<file path="config.mk">
export PLATFORM = asap7
export DESIGN_NAME = mmio_uart_port
export DESIGN_NICKNAME = d
export VERILOG_FILES = /design/src/rtl/mmio_uart_port.sv
export SDC_FILE = /design/constraint.sdc
export NUM_CORES = 1
export LEC_CHECK = 0
export ABC_CLOCK_PERIOD_IN_PS = 581
export BUFFER_PORTS_ARGS = -buffer_cell BUFx4_ASAP7_75t_R
export CAP_MARGIN = 5
export CORE_UTILIZATION = 59
export CORNER = BC
export DETAILED_ROUTE_END_ITERATION = 12
export PLACE_DENSITY_LB_ADDON = 0.05
export SYNTH_ARGS = -nofsm -noshare
export SYNTH_HDL_FRONTEND = slang
export SYNTH_SLANG_ARGS = --single-unit
export TNS_END_PERCENT = 10
</file>
<file path="constraint.sdc">
# times in ps, capacitances in fF
create_clock -name clk -period 581 [get_ports clk]
set_input_delay 116.2 -clock clk [delete_from_list [all_inputs] [get_ports clk]]
set_output_delay 116.2 -clock clk [all_outputs]
set_load 10 [all_outputs]
</file>
<file path="src/rtl/mmio_uart_port.sv">
// Memory-mapped UART transmitter and GPIO block on the MIPS data bus.
// It holds a TX FIFO with a serializer, a status register, a synchronized input port and an output latch.
module mmio_uart_port #(
    parameter logic [31:0] BASE_ADDR    = 32'h1001_0100,
    parameter int          CLKS_PER_BIT = 16,
    parameter int          FIFO_DEPTH   = 4
) (
    input  logic        clk,
    input  logic        reset,
    input  logic [31:0] Address,
    input  logic [31:0] WriteData,
    input  logic        MemWrite,
    input  logic        MemRead,
    input  logic [7:0]  PortIn,
    output logic        Hit,
    output logic [31:0] ReadData,
    output logic [31:0] PortOut,
    output logic        TxSerial
);
    localparam int PTR_W = $clog2(FIFO_DEPTH);
    localparam int CNT_W = PTR_W + 1;
    localparam int BIT_W = $clog2(CLKS_PER_BIT);

    typedef enum logic [1:0] {IDLE, START, DATA, STOP} txState_t;

    txState_t             stateReg, stateNext;
    logic [BIT_W-1:0]     bitCntReg, bitCntNext;
    logic [2:0]           bitIdxReg, bitIdxNext;
    logic [7:0]           shiftReg, shiftNext;
    logic                 txReg, txNext;
    logic                 pop;
    logic                 lastTick;

    logic [7:0]           fifoMem [FIFO_DEPTH];
    logic [PTR_W-1:0]     wrPtrReg, rdPtrReg;
    logic [CNT_W-1:0]     countReg;
    logic                 ovfReg;
    logic                 fifoFull, fifoEmpty;
    logic [7:0]           headByte;

    logic [7:0]           syncAReg, syncBReg;
    logic [31:0]          portOutReg;

    logic [1:0]           regSel;
    logic                 writeEn, pushReq, pushOk;
    logic [31:0]          count32;
    logic [2:0]           countSat;
    logic                 unusedAddrBits;

    assign Hit            = (Address[31:4] == BASE_ADDR[31:4]);
    assign regSel         = Address[3:2];
    assign unusedAddrBits = ^Address[1:0];
    assign writeEn        = MemWrite && Hit;
    assign pushReq        = writeEn && (regSel == 2'd0);
    assign fifoFull       = (countReg == CNT_W'(FIFO_DEPTH));
    assign fifoEmpty      = (countReg == '0);
    // Fullness is judged before any same-cycle pop, so a push into a full FIFO is dropped.
    assign pushOk         = pushReq && !fifoFull;
    assign headByte       = fifoMem[rdPtrReg];
    assign lastTick       = (bitCntReg == BIT_W'(CLKS_PER_BIT - 1));

    assign count32        = 32'(countReg);
    assign countSat       = (count32 > 32'd7) ? 3'd7 : count32[2:0];

    assign TxSerial       = txReg;
    assign PortOut        = portOutReg;

    always_ff @(posedge clk) begin
        if (pushOk) begin
            fifoMem[wrPtrReg] <= WriteData[7:0];
        end
    end

    always_ff @(posedge clk) begin
        if (reset) begin
            wrPtrReg <= '0;
            rdPtrReg <= '0;
            countReg <= '0;
            ovfReg   <= 1'b0;
        end else begin
            if (pushOk) wrPtrReg <= wrPtrReg + 1'b1;
            if (pop)    rdPtrReg <= rdPtrReg + 1'b1;
            case ({pushOk, pop})
                2'b10:   countReg <= countReg + 1'b1;
                2'b01:   countReg <= countReg - 1'b1;
                default: countReg <= countReg;
            endcase
            if (writeEn && (regSel == 2'd1)) begin
                ovfReg <= 1'b0;
            end else if (pushReq && fifoFull) begin
                ovfReg <= 1'b1;
            end
        end
    end

    always_ff @(posedge clk) begin
        if (reset) begin
            syncAReg   <= '0;
            syncBReg   <= '0;
            portOutReg <= '0;
        end else begin
            syncAReg <= PortIn;
            syncBReg <= syncAReg;
            if (writeEn && (regSel == 2'd3)) begin
                portOutReg <= WriteData;
            end
        end
    end

    always_ff @(posedge clk) begin
        if (reset) begin
            stateReg  <= IDLE;
            bitCntReg <= '0;
            bitIdxReg <= '0;
            shiftReg  <= '0;
            txReg     <= 1'b1;
        end else begin
            stateReg  <= stateNext;
            bitCntReg <= bitCntNext;
            bitIdxReg <= bitIdxNext;
            shiftReg  <= shiftNext;
            txReg     <= txNext;
        end
    end

    always_comb begin
        stateNext  = stateReg;
        bitCntNext = bitCntReg;
        bitIdxNext = bitIdxReg;
        shiftNext  = shiftReg;
        txNext     = txReg;
        pop        = 1'b0;
        case (stateReg)
            IDLE: begin
                txNext     = 1'b1;
                bitCntNext = '0;
                if (!fifoEmpty) begin
                    pop       = 1'b1;
                    shiftNext = headByte;
                    txNext    = 1'b0;
                    stateNext = START;
                end
            end
            START: begin
                if (lastTick) begin
                    bitCntNext = '0;
                    bitIdxNext = '0;
                    txNext     = shiftReg[0];
                    stateNext  = DATA;
                end else begin
                    bitCntNext = bitCntReg + 1'b1;
                end
            end
            DATA: begin
                if (lastTick) begin
                    bitCntNext = '0;
                    if (bitIdxReg == 3'd7) begin
                        txNext    = 1'b1;
                        stateNext = STOP;
                    end else begin
                        bitIdxNext = bitIdxReg + 1'b1;
                        shiftNext  = shiftReg >> 1;
                        txNext     = shiftReg[1];
                    end
                end else begin
                    bitCntNext = bitCntReg + 1'b1;
                end
            end
            STOP: begin
                if (lastTick) begin
                    bitCntNext = '0;
                    // Back-to-back frames: go straight to the next start bit with no idle gap.
                    if (!fifoEmpty) begin
                        pop       = 1'b1;
                        shiftNext = headByte;
                        txNext    = 1'b0;
                        stateNext = START;
                    end else begin
                        stateNext = IDLE;
                    end
                end else begin
                    bitCntNext = bitCntReg + 1'b1;
                end
            end
            default: stateNext = IDLE;
        endcase
    end

    always_comb begin
        ReadData = '0;
        if (MemRead && Hit) begin
            case (regSel)
                2'd1:    ReadData = {25'b0, countSat, ovfReg, (stateReg != IDLE), fifoEmpty, fifoFull};
                2'd2:    ReadData = {24'b0, syncBReg};
                2'd3:    ReadData = portOutReg;
                default: ReadData = '0;
            endcase
        end
    end
endmodule
</file>
-- Word level (Yosys, flattened, before mapping)
Memories as Yosys holds them, arrays and structs flattened. A register that Yosys moved wholly into a read port is not among the register bits.
Cells that the tools add are included.
- logic and storage cells: 96
- register bits after elaboration: 74
- memories: 1
- output and inout bits: 66
- bits in writable memories: 32
- memories (memory ; words ; bits a word ; rd ports ; clocked after Yosys merged registers in ; write ports ; line ; source):
    fifoMem ; 4 ; 8 ; 1 ; 1 ; 1 ; 34 ; logic [7:0] fifoMem [FIFO_DEPTH];
- reduce and logical (&&, ||, !) cells: 21
- order comparisons: 1
- multiplexer cells: 36
- equal/unequal tests: 19
- $add $sub $neg: 6
- operator list (kind ; number):
    $pmux W32 S3 ; 1
    $mux W32 ; 1
    $mux W8 ; 4
    $eq A28 B25 Y1 const B ; 1
    $pmux W8 S3 ; 1
    $mux W2 ; 7
    $ne A2 B2 Y1 const B ; 7
    $mux W3 ; 4
    $pmux W3 S2 ; 2
    $reduce_and A4 Y1 ; 3
    $mux W1 ; 11
    $eq A2 B2 Y1 const B ; 5
    $pmux W2 S4 ; 1
    $pmux W4 S2 ; 1
    $logic_and A1 B1 Y1 ; 7
    $add A3 B1 Y3 const B ; 2
    $eq A2 B1 Y1 const B ; 3
    $eq A3 B3 Y1 const B ; 2
    $reduce_bool A2 Y1 ; 3
    $reduce_and A5 Y1 ; 1
    $add A2 B1 Y2 const B ; 2
    $add A4 B1 Y4 const B ; 1
    $eq A4 B4 Y1 const B ; 1
    $logic_not A2 Y1 ; 2
    10 further kinds ; 10

-- Logic depth before layout (Yosys ltp)
Gate-level depths: netlist of run 1.
- depth in word-level cells: 6
- depth in mapped cells: 8
- depth with buffers taken out: 5

-- Least setup slack after synthesis of run 1
Ideal clock, no wire load.
- path kind: input-to-output
- start point: in Address[24]
- end point: out ReadData[10]
- stages: 7
- arrival: 303.6 ps
- slack: 161.2 ps
- buffers on the path: 2
- cells stage by stage: OR4x1 > OR3x1 > OR4x1 > OR3x1 > BUFx2 > BUFx3 > NOR2x1
- word-level cells in the longest chain between the ends: 3
- ends and longest elaborated chain (what ; line ; source):
    start, declared ; 10 ; input logic [31:0] Address,
    $eq A28 B25 Y1 ; 50 ; assign Hit = (Address[31:4] == BASE_ADDR[31:4]);
    $logic_and A1 B1 Y1 ; 191 ; if (MemRead && Hit) begin
    $mux W32 ; 191 ;
    end, declared ; 16 ; output logic [31:0] ReadData,
No other way between the ends.

-- Worst setup path in the final report of run 1
- start point: in Address[29]
- end point: out ReadData[29]
Same word-level chain as after synthesis.

==> flow_summary.yaml, run 1 <==
outcome:
  outcome: "finished, final reports clean"
sta:
  clock_skew_ps: 4.25
  worst_pin_slew_ps: 214
  hold_slack_ps: 33.2
  finalSetupViolations: 0
  rsz0062_at_grt: "no"
  post-route-period-util_pct: 76.4
  drv_slew: 0
  fin_setup_tns_ps: 0
  timing.fmax_mhz: 2250
  period_needed_ps: 444
  hold_viol: 0
  worst_slew_margin_rel_pct: 33.2
power:
  comb_power_share_pct: 27.7
  leakagePower_uw: 0.0615
  power_frac_seq_pct: 50.0
  p_int_uw: 466
  power_density_mw_per_mm2: 7220
  p_clk_share_pct: 22.3
  p_sw_uw: 206
  sw_frac_of_total_pct: 30.6
  vdd_drop_max_v: 0.00222
global_route:
  grt_usage_pct: 10.7
  grt_pass1_wl_um: 2520
  grt_start_max_net_pins: 65
  overflow: 0
  grt_pass1_vias: 5467
place:
  postPlaceCellArea_sq_um: 91.4
  place_hpwl_um: 1200
  portBuffers: 139
  gp_congestion: 0.572
  dp_cells: 811
logic_synthesis:
  ys_seq_elements: 108
  syn_avg_cell_area_sq_um: 0.125
  syn_nets: 704
  synth_ff_type: "DFFHQNx1"
  synthArstFlopShare_pct: 0
  yosys_warnings: 1
  synth_seq_area_share_pct: 40.3
  syn_area_sq_um: 78.2
  synthDistinctLibCells: 32
  synthCells: 628
cells_and_area:
  final_cell_mix: "BUFx4 (148), DFFHQNx1 (108), INVx1 (91)"
  syn_to_final_growth_pct: 18.8
  stdcell_area_sq_um: 93.0
  drive_gt1_share_pct: 39.1
  multi_input_area_sq_um: 39.0
  fillers: 718
  regArea_sq_um: 31.5
  stdcell_count: 826
  antenna_cells: 0
  mostFrequentLayoutCell: "BUFx4"
  num-nets-final: 814
  final_util_pct: 71.6
run:
  cap_violations: 0
worst_setup_path:
  path_buf_inv: 3
  crit_slowest_cell: "OR4x1"
  crit_fanout: 24
  path_cells: "BUFx4, OR4x1, OR3x1, OR4x1, OR3x1, BUFx3, NOR2x1, BUFx4"
  cpPeakStageDelay_ps: 35
  critPathRequiredTime_ps: 465
  start_kind: "input port"
  criticalPathCategory: "in -> out"
  cp_data_arrival_time_ps: 328
  cp-end-kind: "primary output"
  cpLargestDelayFamily: "simple AND/OR/NAND/NOR gates"
hold_path:
  hp-class: "reg -> reg"
detailed_routing:
  via_per_inst: 6.96
  first_pass_iters: 4
  vias: 5752
  drt-initial-drc-count: 175
  drt-total-wl_um: 1580
  wl_per_cell_um: 1.91
  ant_nets: 0
  drc: 0
floorplan:
  dieHeight_um: 13.5
  ios: 142
  core.rowCount: 42
  die_x_um: 13.5
  core_sq_um: 130
  start_util_pct: 60.3
  dieArea_sq_um: 183
clock_tree:
  htree_num_levels: 3
  clk_pin_slew_ps: 22
  cts_tree: "built"
  clk_latency_ps: 50
  cts_buffers: 9
  ctsResizeCount: 0
  clock_path_buffers: 2
  ctsRootBufferMaster: "BUFx4"
  postCtsSetupBuffers: 0
  hold_buffers: 0
  cts_num_sinks: 108
## layout make-up
| class | count | share of cell area, % |
|---|---|---|
| multi-input cells | 386 | 42.0 |
| flip-flops and latches | 108 | 33.9 |
| repair buffers | 142 | 15.5 |
| inverters | 91 | 4.28 |
| well taps | 84 | 2.63 |
| clock buffers | 12 | 1.44 |
| clock inverters | 3 | 0.267 |
## synthesized netlist by cell type, types with 2 or more instances
cell type | count | share of area, %
AND2x2 | 17 | 1.9
AND3x1 | 20 | 2.2
AND4x1 | 3 | 0.39
AO21x1 | 15 | 1.7
AOI21x1 | 3 | 0.45
BUFx2 | 32 | 3.0
BUFx3 | 4 | 0.45
BUFx4f | 2 | 0.30
BUFx6f | 4 | 0.75
DFFHQNx1 | 108 | 40
INVx1 | 91 | 5.1
NAND2x1 | 80 | 8.9
NOR2x1 | 48 | 5.4
NOR3x1 | 5 | 1.0
NOR3x2 | 2 | 0.75
OA211x2 | 59 | 8.8
OA21x2 | 39 | 5.1
OA22x2 | 3 | 0.56
OAI21x1 | 5 | 0.75
OAI22x1 | 2 | 0.37
OR2x2 | 5 | 0.56
OR3x1 | 15 | 1.7
OR4x1 | 47 | 6.1
OR5x1 | 8 | 1.2
XNOR2x2 | 4 | 0.82
## worst register-to-register path: cells and delay by family, from the launching register on
| family | cells | stage delay [ps] |
|---|---|---|
| AO/OA/AOI/OAI | 2 | 40 |
| buffers and inverters | 1 | 54 |
| flip-flops | 1 | 57 |
| AND/OR/NAND/NOR | 3 | 149 |
## stage by stage
stage | total power, uW | setup slack (ps)
2_1_floorplan | 498 | 161
3_3_place_gp | 529 | 141
3_5_place_dp | 532 | 139
4_1_cts | 672 | 139
5_1_grt | 689 | 129
6_report | 672 | 137
## cells by family (layout without fill, tap and decap cells)
group / after synthesis / count (layout) / synth area share (%)
buffers and inverters: 134 / 248 / 9.90
and+or+nand+nor: 251 / 251 / 30.3
xor gates and xnor gates: 5 / 5 / 1.02
AOI/OAI and AO/OA: 130 / 130 / 18.5
DFF: 108 / 108 / 40.3
## power groups by stage
| stage | Sequential [uW] | Clock, uW | Combinational, uW |
|---|---|---|---|
| 5_1_grt | 338 | 158 | 193 |
| 3_3_place_gp | 347 | 0 | 182 |
| 2_1_floorplan | 331 | 0 | 167 |
| 3_5_place_dp | 347 | 0 | 185 |
| 4_1_cts | 336 | 151 | 185 |
| 6_report | 336 | 150 | 186 |
## registers in the layout (all words and copies together), names as in the netlist, named ones only
name	count
stateReg	2
rdPtrReg	2
syncAReg	8
fifoMem	32
bitCntReg	4
syncBReg	8
countReg	3
wrPtrReg	2
TxSerial	1
PortOut	32
bitIdxReg	3
shiftReg	8
ovfReg	1
## layer usage
layer  GRT usage (%)  routed length (um)
M7                 0                   0
M6                 0                   0
M5              4.25                  94
M4              2.74                 152
M3              20.9                 743
M2              24.3                 585
## final timing paths
kind / start / endpoint / slack (ps) / cells after the start
min: syncAReg[2]$_SDFF_PP0_ / syncBReg[2]$_SDFF_PP0_ / 33 / 1
min reg2reg: syncAReg[2]$_SDFF_PP0_ / syncBReg[2]$_SDFF_PP0_ / 33 / 1
max: Address[29] / ReadData[29] / 137 / 8
max reg2reg: countReg[0]$_SDFFE_PP0P_ / fifoMem[2][0]$_DFFE_PP_ / 274 / 6
(Power assumes the default switching activity.)
==> inputs of run 2 (changes only) <==
ABC_AREA = 1   (was unset)
ABC_CLOCK_PERIOD_IN_PS = 380   (was 581)
CORE_UTILIZATION = 50   (was 59)
clock period = 380 ps   (was 581 ps; I/O delays follow)
==> run 2 against run 1 <==
Clock-buffer cell count is 1 lower. Largest cell class unchanged. Worst setup slack worse by 96 ps. Synthesized area is 0.52% lower. First-iteration DRC count is 6.3% lower. Clock power is 41% higher. Combinational power increased by 89%. Sequential power grew 53%. Total power rose by 60%. Core utilization down 10 points. Synthesized cell count down 1.3%. Flip-flop and latch count is the same.
==> flow_summary.yaml, run 2 <==
sta:
  fin_setup_tns_ps: 0
  drv_slew: 0
  clock_skew_ps: 4.33
  worst_pin_slew_ps: 136
  setup_slack_ps: 40.8
  hold_viol: 0
  finalSetupViolations: 0
  worst_slew_margin_rel_pct: 57.4
  post-route-period-util_pct: 89.3
  timing.fmax_mhz: 2950
  rsz0062_at_grt: "no"
  period_needed_ps: 339
worst_setup_path:
  crit_fanout: 24
  crit_slowest_cell: "AND3x1"
  cpPeakStageDelay_ps: 41
  crit_start: "Address[25]"
  cp-end-kind: "primary output"
  start_kind: "input port"
  cp_data_arrival_time_ps: 263
  critPathRequiredTime_ps: 304
  path_buf_inv: 3
  path_cells: "BUFx4, NOR2x1, AND2x2, NAND2x1, NOR2x1, AND3x1, BUFx6f, AND3x1, BUFx4"
  cpLargestDelayFamily: "simple AND/OR/NAND/NOR gates"
  criticalPathCategory: "in -> out"
global_route:
  grt_pass1_vias: 5120
  m2_usage_pct: 23.1
  grt_start_max_net_pins: 65
  grt_usage_pct: 9.18
  grt_use_m4_pct: 2.43
  overflow: 0
  grt_pass1_wl_um: 2500
  grt.busiest_layer: "M2"
  use_m3_pct: 16.0
run:
  cap_violations: 0
power:
  power_density_mw_per_mm2: 11600
  vdd_drop_max_v: 0.00298
  leakagePower_uw: 0.0602
floorplan:
  die_x_um: 14.5
  dieArea_sq_um: 210
  start_util_pct: 51.6
  core_sq_um: 151
  ios: 142
  core.rowCount: 45
  dieHeight_um: 14.5
logic_synthesis:
  synth_area_leader_cell: "DFFHQNx1"
  synthArstFlopShare_pct: 0
  yosys_warnings: 1
  syn_area_sq_um: 77.8
  synth_ff_type: "DFFHQNx1"
  ys_seq_elements: 108
  synth_top_cell_area_share_pct: 40.5
  yosysMostFrequentCell: "DFFHQNx1"
  synthDistinctLibCells: 35
  ys_top_cells_by_count: "DFFHQNx1 (108), INVx1 (94), NAND2x1 (75)"
  synth_area_leaders: "DFFHQNx1 (40%), NAND2x1 (8.4%), AO21x1 (7.5%)"
  synth_seq_area_share_pct: 40.5
  syn_avg_cell_area_sq_um: 0.126
  synthCells: 620
  syn_nets: 696
clock_tree:
  hold_buffers: 0
  cts_buffers: 9
  cts_num_sinks: 108
  clk_latency_ps: 51
  htree_num_levels: 3
  clock_path_buffers: 2
  ctsRootBufferMaster: "BUFx4"
  ctsResizeCount: 0
  cts_tree: "built"
  clk_pin_slew_ps: 22
  postCtsSetupBuffers: 0
cells_and_area:
  antenna_cells: 0
  drive_gt1_share_pct: 33.5
  num-nets-final: 816
  syn_to_final_growth_pct: 19.0
  mostFrequentLayoutCell: "BUFx4"
  fillers: 843
  stdcell_area_sq_um: 92.6
  regArea_sq_um: 31.5
  multi_input_area_sq_um: 37.9
  final_cell_mix: "BUFx4 (148), DFFHQNx1 (108), INVx1 (94)"
detailed_routing:
  dr_wl_m3_um: 670
  drt-total-wl_um: 1560
  dr_wl_m4_um: 151
  first_pass_iters: 6
  vias: 5575
  ant_nets: 0
  wl_m2_um: 666
  drc: 0
  via_per_inst: 6.68
  wl_per_cell_um: 1.87
  drt-initial-drc-count: 164
place:
  postPlaceCellArea_sq_um: 91.2
  gp_congestion: 0.546
  post-place-ws_ps: 44.5
  place_hpwl_um: 1170
  portBuffers: 139
hold_path:
  hp-class: "reg -> reg"
  min_from: "syncAReg[5]$_SDFF_PP0_"
outcome:
  outcome: "finished, final reports clean"
-- run 2: cell types whose count changed after synthesis, moves of 7 or more --
cell,delta
OA21x2,-27
OA211x2,-16
OR5x1,-7
AND3x1,+21
OR3x1,-15
AO21x1,+52
OAI21x1,+39
BUFx2,-14
OR4x1,-45
-- run 2: worst paths after layout --
check,slack (ps),endpoint,cells after the start
worst max register to register,140,shiftReg[2]$_SDFFE_PP0P_,6
worst min-delay path,32,syncBReg[5]$_SDFF_PP0_,1
worst max-delay path,41,ReadData[11],9
worst min register to register,32,syncBReg[5]$_SDFF_PP0_,1
-- run 2: per-stage QoR --
stage / utilization [%] / std cells / hold WS, ps / total power, uW
2_1_floorplan: - / 620 / 32.8 / 845
6_report: 61.4 / 834 / 31.9 / 1080
4_1_cts: 61.4 / 834 / 31.9 / 1080
5_1_grt: 61.4 / 834 / 33.2 / 1110
3_5_place_dp: 60.5 / 819 / 33.3 / 883
3_3_place_gp: 60.5 / 819 / 33.7 / 880
-- run 2: layout make-up --
cell class              count  share of cell area [%]
multi-input cells         379                    40.9
flip-flops and latches    108                    34.0
repair buffers            142                    15.7
inverters                 100                    5.01
well taps                  90                    2.83
clock buffers              11                    1.15
clock inverters             4                   0.346
-- run 2: logic make-up after synthesis --
kind of cell              Yosys count  share of synthesized area [%]
DFF                               108                           40.5
AOI/OAI and AO/OA                 179                           24.4
buffers and inverters             133                           10.8
xor gates and xnor gates            1                          0.225
and+or+nand+nor                   199                           24.0
-- run 2: power breakdown --
group | switching [uW] | internal (uW)
Sequential | 35.3 | 479
Clock | 141 | 70.3
Combinational | 187 | 163
Total | 364 | 713
-- run 2: worst register-to-register path, stage by stage (launching register included) --
cell      delay [ps]
DFFHQNx1          78
INVx1             62
AO21x1            32
AO21x1            16
AO21x1            20
OAI21x1            7
OA211x2           21
-- run 2: layer usage --
metal,vias up,share of wire [%]
M1,2255,-
M2,2910,43
M3,340,43
M4,70,9.7
M5,0,4.7
M6,0,0
M7,-,0
==> inputs of run 3 (changes only) <==
ABC_CLOCK_PERIOD_IN_PS = 340   (was 380)
CAP_MARGIN = 20   (was 5)
CORE_UTILIZATION = 55   (was 50)
clock period = 340 ps   (was 380 ps; I/O delays follow)
==> run 3 against run 2 <==
Hold slack improved by 0.48 ps. Largest power group unchanged. Global-route usage rose by 0.91 points. Die area fell by 7.9%. Routed wire length rose by 2.2%. Clock skew fell by 1.0 ps. Core utilization rose by 6.7 points. Sequential power rose by 10%. Worst setup slack got worse by 15 ps. Combinational power rose by 15%.
==> flow_summary.yaml, run 3 (synthesis gave the netlist of run 2 again) <==
sta:
  period_needed_ps: 315
  worst_slew_margin_rel_pct: 63.9
  clock_skew_ps: 3.30
  fin_setup_tns_ps: 0
  worst_pin_slew_ps: 116
  rsz0062_at_grt: "no"
  timing.fmax_mhz: 3180
  hold_slack_ps: 32.3
  post-route-period-util_pct: 92.6
  hold_viol: 0
  drv_slew: 0
  finalSetupViolations: 0
floorplan:
  dieHeight_um: 13.9
  dieArea_sq_um: 193
  start_util_pct: 56.7
  core.rowCount: 43
  ios: 142
  die_x_um: 13.9
  core_sq_um: 137
global_route:
  grt_start_max_net_pins: 37
  m2_usage_pct: 24.1
  use_m3_pct: 19.1
  grt.busiest_layer: "M2"
  grt_pass1_wl_um: 2530
  overflow: 0
  grt_pass1_vias: 5277
  grt_use_m4_pct: 2.44
  grt_usage_pct: 10.1
cells_and_area:
  num-nets-final: 824
  drive_gt1_share_pct: 34.3
  syn_to_final_growth_pct: 20.2
  mostFrequentLayoutCell: "BUFx4"
  final_cell_mix: "BUFx4 (148), DFFHQNx1 (108), INVx1 (94)"
  antenna_cells: 0
power:
  leakagePower_uw: 0.0616
  power_density_mw_per_mm2: 13100
  p_clk_share_pct: 21.0
  p_sw_uw: 400
  vdd_drop_max_v: 0.00571
  power_frac_seq_pct: 46.3
  comb_power_share_pct: 32.8
  sw_frac_of_total_pct: 32.6
  p_int_uw: 827
worst_setup_path:
  start_kind: "input port"
  cpPeakStageDelay_ps: 29
  cpLargestDelayFamily: "simple AND/OR/NAND/NOR gates"
  cp_data_arrival_time_ps: 247
  path_cells: "BUFx4, NOR2x1, AND2x2, NAND2x1, NOR2x1, AND3x1, BUFx3, AND3x1, BUFx4"
  reg2reg_depth: 9
  timing.rr.start: "stateReg[0]$_SDFFE_PP0P_"
  cp-end-kind: "primary output"
  crit_start: "Address[25]"
  crit_fanout: 24
  path_buf_inv: 3
  crit_cells: 9
  crit_slowest_cell: "BUFx3"
  critPathRequiredTime_ps: 272
  criticalPathCategory: "in -> out"
clock_tree:
  postCtsSetupBuffers: 0
  cts_tree: "built"
  clk_latency_ps: 50
  htree_num_levels: 3
  hold_buffers: 0
  clock_path_buffers: 2
  clk_pin_slew_ps: 21
  ctsResizeCount: 0
  ctsRootBufferMaster: "BUFx4"
  cts_num_sinks: 108
  cts_buffers: 9
detailed_routing:
  ant_nets: 0
  vias: 5652
  drc: 0
  drt-initial-drc-count: 149
  wl_per_cell_um: 1.90
  first_pass_iters: 3
  via_per_inst: 6.74
  drt-total-wl_um: 1600
hold_path:
  min_from: "syncAReg[0]$_SDFF_PP0_"
  hp-class: "reg -> reg"
  whs_path_depth: 1
place:
  gp_congestion: 0.564
  portBuffers: 139
  place_hpwl_um: 1210
run:
  cap_violations: 0
outcome:
  outcome: "finished, final reports clean"
-- run 3: per-layer routing --
metal | part of all wire (%) | routed length [um]
M6 | 0 | 0
M2 | 43 | 683
M7 | 0 | 0
M5 | 4.2 | 67
M3 | 45 | 722
M4 | 7.6 | 121
-- run 3: layout make-up --
| cell class | instances | area (sq um) |
|---|---|---|
| fill | 780 | 43.8 |
| multi-input combinational | 379 | 37.9 |
| inverter | 100 | 4.64 |
| sequential | 108 | 31.5 |
| clock buffer | 16 | 1.65 |
| tap | 86 | 2.51 |
| timing repair buffer | 150 | 15.3 |
-- run 3: stage by stage --
| step | total power [uW] | instance area [sq um] | util, % | worst slack (ps) | cells |
|---|---|---|---|---|---|
| 4_1_cts | 1230 | 93.5 | 68.1 | 27.2 | 839 |
| 3_3_place_gp | 983 | 91.9 | 66.9 | 29.9 | 823 |
| 3_5_place_dp | 989 | 91.9 | 66.9 | 27.7 | 823 |
| 5_1_grt | 1260 | 93.5 | 68.1 | 19.6 | 839 |
| 2_1_floorplan | 944 | 77.8 | - | 60.5 | 620 |
| 6_report | 1230 | 93.5 | 68.1 | 25.3 | 839 |
-- run 3: power by group through the flow --
stage	registers (uW)	logic, uW	clock network, uW
after global placement	587	395	0
final	568	402	257
after CTS	568	402	260
after global routing	570	420	271
after detailed placement	588	401	0
after floorplan	583	361	0
-- run 3: final timing paths --
| path | endpoint | slack (ps) |
|---|---|---|
| max reg2reg | shiftReg[3]$_SDFFE_PP0P_ | 117 |
| min | syncBReg[0]$_SDFF_PP0_ | 32 |
| max | ReadData[8] | 25 |
| min reg2reg | syncBReg[0]$_SDFF_PP0_ | 32 |
